## src/rtl/mul_arbiter.sv

```systemverilog
// rtl/mul_arbiter.sv - round-robin sharing of one pipelined 33x33 multiplier core between two issue pipes
// Define MUL_ARB_PERF_EN to build the saturating perf_conflict/perf_stall counters.
package mul_arbiter_pkg;
  typedef enum logic [1:0] {
    MUL_MUL   = 2'd0,
    MUL_MULH  = 2'd1,
    MUL_MULHU = 2'd2
  } mul_opcode_t;
endpackage

module mul_arbiter
  import mul_arbiter_pkg::*;
#(
  parameter int LAT   = 1,
  parameter int TAG_W = 5
) (
  input  logic                  clk,
  input  logic                  reset,
  input  logic                  flush,
  input  logic [1:0]            req_valid,
  output logic [1:0]            req_ready,
  input  mul_opcode_t [1:0]     req_opcode,
  input  logic [1:0][31:0]      req_src1,
  input  logic [1:0][31:0]      req_src2,
  input  logic [1:0][TAG_W-1:0] req_tag,
  output logic [32:0]           mul_a,
  output logic [32:0]           mul_b,
  output logic                  mul_ce,
  input  logic [63:0]           mul_p,
  output logic                  resp_valid,
  input  logic                  resp_ready,
  output logic                  resp_id,
  output logic [TAG_W-1:0]      resp_tag,
  output logic [31:0]           resp_data,
  output logic [31:0]           perf_conflict,
  output logic [31:0]           perf_stall
);

  logic [LAT-1:0]   st_vld;
  logic [LAT-1:0]   st_id;
  logic [LAT-1:0]   st_hi;
  logic [TAG_W-1:0] st_tag [LAT];

  logic last_gnt;
  logic stall;
  logic advance;
  logic gnt;
  logic pick;
  logic sel;
  logic sx;

  assign stall   = st_vld[LAT-1] & ~resp_ready;
  assign advance = ~stall | flush;
  assign mul_ce  = advance;

  // Contention goes to the pipe that was not granted last.
  always_comb begin
    gnt  = 1'b0;
    pick = 1'b0;
    if (!stall && !flush && !reset) begin
      case (req_valid)
        2'b01:   begin gnt = 1'b1; pick = 1'b0;      end
        2'b10:   begin gnt = 1'b1; pick = 1'b1;      end
        2'b11:   begin gnt = 1'b1; pick = ~last_gnt; end
        default: begin gnt = 1'b0; pick = 1'b0;      end
      endcase
    end
  end

  assign req_ready = gnt ? (pick ? 2'b10 : 2'b01) : 2'b00;
  assign sel       = gnt & pick;

  // Only signed-high needs a sign-extended 33rd bit; the low half is identical either way.
  assign sx    = (req_opcode[sel] == MUL_MULH);
  assign mul_a = {sx & req_src1[sel][31], req_src1[sel]};
  assign mul_b = {sx & req_src2[sel][31], req_src2[sel]};

  always_ff @(posedge clk or posedge reset) begin
    if (reset) begin
      st_vld   <= '0;
      last_gnt <= 1'b1;
    end else begin
      if (gnt) last_gnt <= pick;
      if (flush) begin
        st_vld <= '0;
      end else if (advance) begin
        for (int i = LAT - 1; i > 0; i--) st_vld[i] <= st_vld[i-1];
        st_vld[0] <= gnt;
      end
    end
  end

  always_ff @(posedge clk) begin
    if (advance) begin
      for (int i = LAT - 1; i > 0; i--) begin
        st_id[i]  <= st_id[i-1];
        st_hi[i]  <= st_hi[i-1];
        st_tag[i] <= st_tag[i-1];
      end
      st_id[0]  <= sel;
      st_hi[0]  <= (req_opcode[sel] != MUL_MUL);
      st_tag[0] <= req_tag[sel];
    end
  end

  assign resp_valid = st_vld[LAT-1];
  assign resp_id    = st_id[LAT-1];
  assign resp_tag   = st_tag[LAT-1];
  assign resp_data  = st_hi[LAT-1] ? mul_p[63:32] : mul_p[31:0];

`ifdef MUL_ARB_PERF_EN
  always_ff @(posedge clk or posedge reset) begin
    if (reset) begin
      perf_conflict <= '0;
      perf_stall    <= '0;
    end else begin
      if ((&req_valid) && (perf_conflict != 32'hFFFF_FFFF)) perf_conflict <= perf_conflict + 32'd1;
      if (stall && (perf_stall != 32'hFFFF_FFFF))          perf_stall    <= perf_stall + 32'd1;
    end
  end
`else
  assign perf_conflict = 32'h0;
  assign perf_stall    = 32'h0;
`endif

endmodule
```

## config.mk

```make
export PLATFORM = ihp-sg13g2
export DESIGN_NAME = mul_arbiter
export DESIGN_NICKNAME = d
export VERILOG_FILES = /design/src/rtl/mul_arbiter.sv
export SDC_FILE = /design/constraint.sdc
export NUM_CORES = 1
export LEC_CHECK = 0
export ABC_AREA = 1
export ABC_CLOCK_PERIOD_IN_PS = 1900
export BUFFER_PORTS_ARGS = -buffer_cell sg13g2_buf_2
export CELL_PAD_IN_SITES_DETAIL_PLACEMENT = 1
export CELL_PAD_IN_SITES_GLOBAL_PLACEMENT = 1
export CORE_MARGIN = 18
export CORE_UTILIZATION = 19
export CTS_CLUSTER_SIZE = 7
export DETAILED_ROUTE_END_ITERATION = 8
export HOLD_SLACK_MARGIN = 0.03
export PLACE_DENSITY = 0.94
export SKIP_CTS_REPAIR_TIMING = 1
export SLEW_MARGIN = 0
export SYNTH_ARGS = -nofsm -noshare
export SYNTH_HDL_FRONTEND = slang
export SYNTH_SLANG_ARGS = --single-unit
```

## constraint.sdc

```tcl
create_clock -name clk -period 1.9 [get_ports clk]
set_clock_uncertainty 0.15 [all_clocks]
set_input_delay 0.38 -clock clk [delete_from_list [all_inputs] [get_ports clk]]
set_output_delay 0.38 -clock clk [all_outputs]
set_load 0.005 [all_outputs]
```

==> results.ini, run 1 <==
[outcome]
status = completed

[final_layout]
fin_area_um2 = 6360
diodes = 0
syn_to_final_growth_pct = 92.6
layout_common_cells = 324 x buf_2, 94 x mux2_1, 64 x tielo
layout_commonest_cell = buf_2
fin_util_pct = 37.6
fillers = 1364
layout-drive-gt1-share_pct = 57.9
regArea_um2 = 441
multi_input_comb_area_um2 = 2130
nets = 800

[synthesis]
synth-seq-cells = 9
yosysUniqueCellTypes = 20
avgSynthCellArea_um2 = 13.8
synthDominantCellAreaShare_pct = 51.6
yosys_warnings = 1
syn_area_um2 = 3300
synth_cells = 240
synth_top_area_cell = mux2_1
seq_area_frac_synth_pct = 13.3
ys.flop_type = dfrbpq_1
synthTopCellsByArea = mux2_1 52%, buf_1 15%, dfrbpq_1 13%

[placed_design]
dpl.hpwl_um = 18500
port_buffers = 319
place_area_um2 = 6290
gp_congestion = 0.616

[floorplan]
ios = 384
die_y_um = 168
initial_core_util_pct = 19.5
dieArea_um2 = 28200
die_w_um = 168
row_count = 34
taps = 0
core-area_um2 = 16900

[grt]
grt_max_degree = 9
grt_pass1_vias = 2840
grt_pass1_wl_um = 26100
antenna_found_initial = 0
gr-usage-all-layers_pct = 8.72
globalRoute.totalOverflow = 0

[timing]
rsz0062_at_grt = true
drv_fanout = 0
finalSetupViolations = 0
hold_viol = 0
post-route-min-period_ps = 1820
max_slew_margin_pct = 91.5
tightestPinTransition_ps = 213
max_freq_mhz = 548
finalMaxSlewViolations = 0
min_period_over_period_pct = 96.0

[route]
vias_per_cell = 4.38
drc = 0
num_vias = 2571
route.metal3.wl_um = 7960
drt_iter0_drc = 121
wl_um = 19500
antenna_left = 0
first_pass_iters = 4
wl_per_cell_um = 33.2
dr_wl_metal4_um = 160
drt-metal2-wl_um = 11400

[power]
p_leak_nw = 636
power_uw = 911
peakVddDrop_mv = 1.15
p_per_area_nw_per_um2 = 143

[hold_path]
hold_path.class = flop to flop

[clock_tree]
clock_path_buffers = 2
insertion_delay_ps = 170
root_buffer = buf_4
clock_sinks = 9
path_clk_slew_ps = 40
cts_buffers = 3
cts_tree = done
htree_levels = 1

[critical_path]
critical_path.max_fanout = 8
crit_type = input pin to output port
crit_arrival_ps = 1290
start_kind = input pin
worstPathRequired_ps = 1370
end_kind = output port

[flow_run]
cap_violations = 0

worst max-delay path: stages:
cell	delay, ps
buf_2	60
inv_1	60
nand2_2	50
nor2_2	100
nand2_2	90
buf_4	100
buf_2	110
buf_1	110
mux2_1	150
buf_2	90
Yosys cell counts, types with 3 or more instances:
cell type,instances
buf_4,3
buf_1,69
inv_1,7
nand3_1,3
buf_8,5
nand2_1,13
inv_2,3
a21oi_1,10
nor2_1,6
nor2b_1,4
dfrbpq_1,9
mux2_1,94
o21ai_1,3
metal layers:
layer	share of wire [%]	track usage, %	vias up
Metal1	-	-	1380
Metal2	58	23.0	1173
Metal3	41	13.1	18
Metal4	0.82	0	0
Metal5	0	0	-
cell families after synthesis:
group / count (synthesis) / share of synthesized area, %
flip-flops: 9 / 13.3
AO/OA/AOI/OAI: 16 / 4.78
multiplexers: 94 / 51.6
other: 2 / 0.439
buffers and inverters: 87 / 21.9
AND/OR/NAND/NOR: 32 / 7.96
stage by stage:
stage / setup TNS, ps / hold slack (ps) / std cells / worst slack, ps
5_1_grt: -177 / 178 / 587 / -18.0
6_report: 0 / 164 / 587 / 76.4
4_1_cts: 0 / 164 / 584 / 5.12
3_3_place_gp: 0 / 147 / 579 / 155
3_5_place_dp: 0 / 151 / 580 / 6.39
2_1_floorplan: 0 / 139 / 309 / 405
cell type report:
type                            count  share of cell area [%]
Timing Repair Buffer              351                    49.8
Multi-Input combinational cell    142                    33.4
Sequential cell                     9                    6.93
Clock buffer                        3                   0.684
Inverter                           10                   0.941
Tie cell                           71                    8.10
Clock inverter                      1                  0.0855
worst paths after layout:
path	from	endpoint	slack (ps)	cells past startpoint
min reg2reg	last_gnt$_DFFE_PP1P_	last_gnt$_DFFE_PP1P_	160	1
max in group asynchronous	reset	resp_valid$_DFFE_PP0P_	1300	2
min	last_gnt$_DFFE_PP1P_	last_gnt$_DFFE_PP1P_	160	1
max reg2reg	resp_valid$_DFFE_PP0P_	st_tag[0][0]$_DFFE_PP_	590	10
min in group asynchronous	reset	last_gnt$_DFFE_PP1P_	280	2
max	flush	mul_a[20]	80	10
state kept, by name (all words and copies together) (netlist names):
register	count
st_tag	5
resp_id	1
st_hi	1
resp_valid	1
last_gnt	1
power breakdown:
part	switching, mW	internal [mW]
registers	0.00559	0.273
clock network	0.0442	0.0595
logic	0.207	0.321
total	0.257	0.654
No activity file was read; power rests on OpenSTA's default activity.
==> inputs of run 2 (changes only) <==
ABC_CLOCK_PERIOD_IN_PS = 1950   (was 1900)
CORE_UTILIZATION = 18   (was 19)
PLACE_DENSITY = 0.9   (was 0.94)
clock period = 1.95 ns   (was 1.9 ns; I/O delays follow)
==> run 2 against run 1 <==
  * Sequential cell count stayed put
  * Clock power down 4%
  * Largest power group unchanged
  * Via count fell by 2.0%
  * Highest routed layer unchanged
  * Utilization shrank 2.5 points
==> results.ini, run 2 (synthesized netlist as in run 1, its figures left out) <==
[final_layout]
largest_reg_flops = 5  ; unchanged
diodes = 0  ; unchanged
stdcell_count = 578  ; -1.5%
top_register = st_tag
layout_common_cells = 326 x buf_2, 94 x mux2_1, 64 x tielo
layout_commonest_cell = buf_2
syn_to_final_growth_pct = 90.1
layout-drive-gt1-share_pct = 58.7  ; +0.73 points
nets = 791  ; -1.1%
fillers = 1440  ; +5.6%

[timing]
min_period_over_period_pct = 95.1
tns_ps = 0  ; unchanged
rsz0062_at_grt = false
max_freq_mhz = 539
drv_fanout = 0  ; unchanged
hold_viol = 0  ; unchanged
tightestPinTransition_ps = 186  ; -26.7 ps
post-route-min-period_ps = 1850
max_slew_margin_pct = 92.6  ; +1.1 points
finalMaxSlewViolations = 0  ; unchanged
finalSetupViolations = 0  ; unchanged

[clock_tree]
root_buffer = buf_4
cts_buffers = 3  ; unchanged
clock_path_buffers = 2  ; unchanged
path_clk_slew_ps = 40  ; about the same
clock_sinks = 9  ; unchanged
cts_tree = done
htree_levels = 1  ; unchanged
insertion_delay_ps = 160  ; about the same

[critical_path]
rrSetupSlack_ps = 660  ; +70 ps
worstPathRequired_ps = 1410  ; +40 ps
end_kind = output port
crit_arrival_ps = 1310  ; +20 ps
crit_type = input pin to output port
ff2ff_path_depth = 9  ; -1
start_kind = input pin
critical_path.max_fanout = 8  ; unchanged

[floorplan]
row_count = 35  ; +2.9%
core-area_um2 = 17800  ; +5.6%
die_y_um = 171  ; +2.2%
initial_core_util_pct = 18.5  ; -1.0 points
dieArea_um2 = 29400  ; +4.4%
taps = 0  ; unchanged
die_w_um = 171  ; +2.2%
ios = 384  ; unchanged

[outcome]
status = completed

[route]
drc = 0  ; unchanged
antenna_left = 0  ; unchanged
drt_iter0_drc = 106  ; -12%
wl_per_cell_um = 33.0  ; -0.86%
first_pass_iters = 4  ; unchanged
num_vias = 2520  ; -2.0%
wl_um = 19100  ; -2.4%
vias_per_cell = 4.36  ; -0.46%

[placed_design]
gp_congestion = 0.584  ; -5.2%
port_buffers = 319  ; unchanged
dpl.cell_count = 574  ; -1.0%
dpl.hpwl_um = 17900  ; -3.4%

[power]
p_leak_nw = 702  ; +10%
peakVddDrop_mv = 1.63  ; +42%
p_per_area_nw_per_um2 = 139  ; -2.7%

[hold_path]
hold_path.class = flop to flop
whs_path_depth = 1  ; unchanged

[grt]
grt_pass1_vias = 2710  ; -4.6%
grt_pass1_wl_um = 24400  ; -6.5%
grt_max_degree = 9  ; unchanged
antenna_found_initial = 0  ; unchanged
gr-usage-all-layers_pct = 7.75  ; -0.98 points
globalRoute.totalOverflow = 0  ; unchanged

[flow_run]
cap_violations = 0  ; unchanged

[run 2: layout make-up]
type	count	area (um2)	share of cell area [%]
timing repair buffer	342	3090	49.2
clock buffer	3	43.5	0.693
inverter	10	59.9	0.953
sequential	9	441	7.02
multi-input combinational	142	2130	33.9
tie	71	515	8.21
clock inverter	1	5.44	0.0867
[run 2: path summary, 6_finish.rpt]
check                                               to              startpoint
worst min-delay path              last_gnt$_DFFE_PP1P_    last_gnt$_DFFE_PP1P_
max in group asynchronous       resp_valid$_DFFE_PP0P_                   reset
min in group asynchronous         last_gnt$_DFFE_PP1P_                   reset
worst min register to register    last_gnt$_DFFE_PP1P_    last_gnt$_DFFE_PP1P_
worst max register to register  st_tag[0][1]$_DFFE_PP_  resp_valid$_DFFE_PP0P_
worst max-delay path                          mul_b[0]                   reset
[run 2: power by group]
group	total [mW]	internal [mW]	switching [mW]
registers	0.274	0.266	0.00786
logic	0.500	0.309	0.191
clock network	0.100	0.0579	0.0417
[run 2: stage by stage]
step	instance area (um2)	util [%]	power, mW	setup WS (ps)	hold WS (ps)
3_3_place_gp	6230	34.9	0.764	102	146
6_report	6280	35.2	0.875	95.6	160
3_5_place_dp	6230	34.9	0.772	54.5	150
2_1_floorplan	3800	-	0.501	435	139
4_1_cts	6270	35.2	0.879	51.0	163
5_1_grt	6280	35.2	0.934	23.3	176
[run 2: critical path, cell delays in order]
cell,delay (ps)
buf_2,60
inv_2,50
nand2_2,60
nor2_2,100
nand2_2,130
buf_4,130
buf_2,140
mux2_1,170
buf_2,80
[run 2: layer usage]
layer	GRT usage [%]	vias up	routed length, um
Metal5	0	-	0
Metal4	0	0	115
Metal3	10.4	20	6810
Metal2	21.9	1138	12100
Metal1	-	1362	-
==> inputs of run 3 (changes only) <==
GPL_TIMING_DRIVEN = 0   (was unset)
==> run 3 against run 2 <==
  * Setup slack worse by 19 ps
  * Sequential share of layout area is 0.63 points lower
  * Critical path depth unchanged
==> results.ini, run 3 (synthesized netlist as in run 1, its figures left out) <==
[clock_tree]
clock_path_buffers = 2  ; unchanged
htree_levels = 1  ; unchanged
clock_sinks = 9  ; unchanged
cts_buffers = 3  ; unchanged
insertion_delay_ps = 170  ; about the same
path_clk_slew_ps = 40  ; about the same
root_buffer = buf_4
cts_tree = done

[route]
first_pass_iters = 4  ; unchanged
num_vias = 2739  ; +8.7%
wl_per_cell_um = 31.5  ; -4.4%
vias_per_cell = 4.25  ; -2.6%
antenna_left = 0  ; unchanged
dr_wl_metal4_um = 129  ; +12%
wl_um = 20300  ; +6.6%
route.metal3.wl_um = 7210  ; +5.8%
drt-metal2-wl_um = 13000  ; +7.0%
top_layer = Metal5
drt_iter0_drc = 145  ; +37%
drc = 0  ; unchanged

[power]
p_per_area_nw_per_um2 = 134  ; -3.9%
power_frac_clock_pct = 11.2  ; -0.3 points
power_frac_seq_pct = 29.4  ; -1.9 points
combinationalPowerShare_pct = 59.5  ; +2.3 points
peakVddDrop_mv = 1.36  ; -16%
p_int_uw = 663  ; +4.8%
switching_power_uw = 259  ; +7.6%
power_switching_share_pct = 28.1  ; +0.53 points
p_leak_nw = 660  ; -6.0%
power_uw = 923  ; +5.6%

[placed_design]
gp_congestion = 0.582  ; -0.29%
dpl.hpwl_um = 19100  ; +6.6%
place_area_um2 = 6790  ; +9.0%
port_buffers = 319  ; unchanged
dpl.cell_count = 640  ; +11%
pre_cts_slack_ps = -278  ; -332 ps

[timing]
drv_fanout = 0  ; unchanged
setup_slack_ps = 76.9  ; -18.7 ps
min_period_over_period_pct = 96.1  ; +0.96 points
rsz0062_at_grt = false
worst_hold_slack_ps = 160  ; -0.663 ps
tightestPinTransition_ps = 227  ; +40.9 ps
post-route-min-period_ps = 1870  ; +18.7 ps
hold_viol = 0  ; unchanged
max_freq_mhz = 534  ; -1.0%
tns_ps = 0  ; unchanged
finalSetupViolations = 0  ; unchanged
finalMaxSlewViolations = 0  ; unchanged
max_slew_margin_pct = 91.0  ; -1.6 points

[floorplan]
ios = 384  ; unchanged
initial_core_util_pct = 18.5  ; unchanged
taps = 0  ; unchanged
die_w_um = 171  ; unchanged
die_y_um = 171  ; unchanged
core-area_um2 = 17800  ; unchanged
dieArea_um2 = 29400  ; unchanged
row_count = 35  ; unchanged

[grt]
globalRoute.totalOverflow = 0  ; unchanged
gr-usage-all-layers_pct = 8.42  ; +0.67 points
grt_pass1_vias = 2891  ; +6.7%
grt_pass1_wl_um = 26300  ; +7.9%
antenna_found_initial = 0  ; unchanged
grt_max_degree = 9  ; unchanged

[outcome]
status = completed

[critical_path]
path_buf_inv = 5  ; unchanged
critical_path.top_delay_family = buffers and inverters
start_kind = input pin
crit_type = input pin to output port
max_stage_delay_ps = 220  ; +50 ps
worstPathRequired_ps = 1410  ; about the same
slowest_stage = mux2_1
crit_arrival_ps = 1330  ; +20 ps
critical_path.max_fanout = 8  ; unchanged
end_kind = output port
crit_chain = buf_2 -> nor2_2 -> nor2_2 -> nand2_2 -> buf_4 -> buf_8 -> buf_1 -> mux2_1 -> buf_2

[final_layout]
diodes = 0  ; unchanged
stdcell_count = 645  ; +12%
largest_reg_flops = 5  ; unchanged
layout_commonest_cell = buf_2
nets = 858  ; +8.5%
top_register = st_tag
layout-drive-gt1-share_pct = 53.5  ; -5.2 points
syn_to_final_growth_pct = 109
fin_area_um2 = 6900  ; +9.8%
layout_common_cells = 320 x buf_2, 94 x mux2_1, 75 x buf_1
fin_util_pct = 38.6  ; +3.5 points

[flow_run]
cap_violations = 0  ; unchanged

[hold_path]
hold_path.class = flop to flop

[run 3: worst register-to-register path: stages, from the launching register on]
cell and delay [ps]:
dfrbpq_1 190, inv_1 40, nor2_2 70, nor2_2 70
nand2_2 40, buf_4 100, buf_8 90, buf_4 110
buf_4 120, nand2_1 60, a21oi_1 80
[run 3: area by class of cell]
| class | instances | area (um2) |
|---|---|---|
| timing repair buffer | 332 | 3040 |
| tie | 71 | 515 |
| multi-input combinational | 142 | 2130 |
| clock inverter | 1 | 5.44 |
| buffer | 77 | 662 |
| clock buffer | 3 | 43.5 |
| inverter | 10 | 59.9 |
| sequential | 9 | 441 |
| fill | 1457 | 10900 |
[run 3: per-layer routing]
| layer | up-vias | global-route usage [%] |
|---|---|---|
| Metal1 | 1496 | - |
| Metal2 | 1215 | 23.9 |
| Metal3 | 26 | 11.2 |
| Metal4 | 2 | 0 |
| Metal5 | - | 0 |
[run 3: path summary, 6_finish.rpt]
path                                          end  slack, ps  cells past startpoint              startpoint
setup / recovery                         mul_a[8]         80                      9              resp_ready
hold / removal               last_gnt$_DFFE_PP1P_        160                      1    last_gnt$_DFFE_PP1P_
setup reg to reg           st_tag[0][2]$_DFFE_PP_        700                     10  resp_valid$_DFFE_PP0P_
hold reg to reg              last_gnt$_DFFE_PP1P_        160                      1    last_gnt$_DFFE_PP1P_
max in group asynchronous  resp_valid$_DFFE_PP0P_       1350                      2                   reset
min in group asynchronous    last_gnt$_DFFE_PP1P_        280                      2                   reset
[run 3: power groups by stage]
stage | clock (mW) | combinational [mW] | sequential (mW)
after floorplan | 0 | 0.228 | 0.273
after global routing | 0.119 | 0.597 | 0.272
after CTS | 0.109 | 0.536 | 0.271
final | 0.103 | 0.549 | 0.271
after detailed placement | 0 | 0.534 | 0.274
after global placement | 0 | 0.518 | 0.274
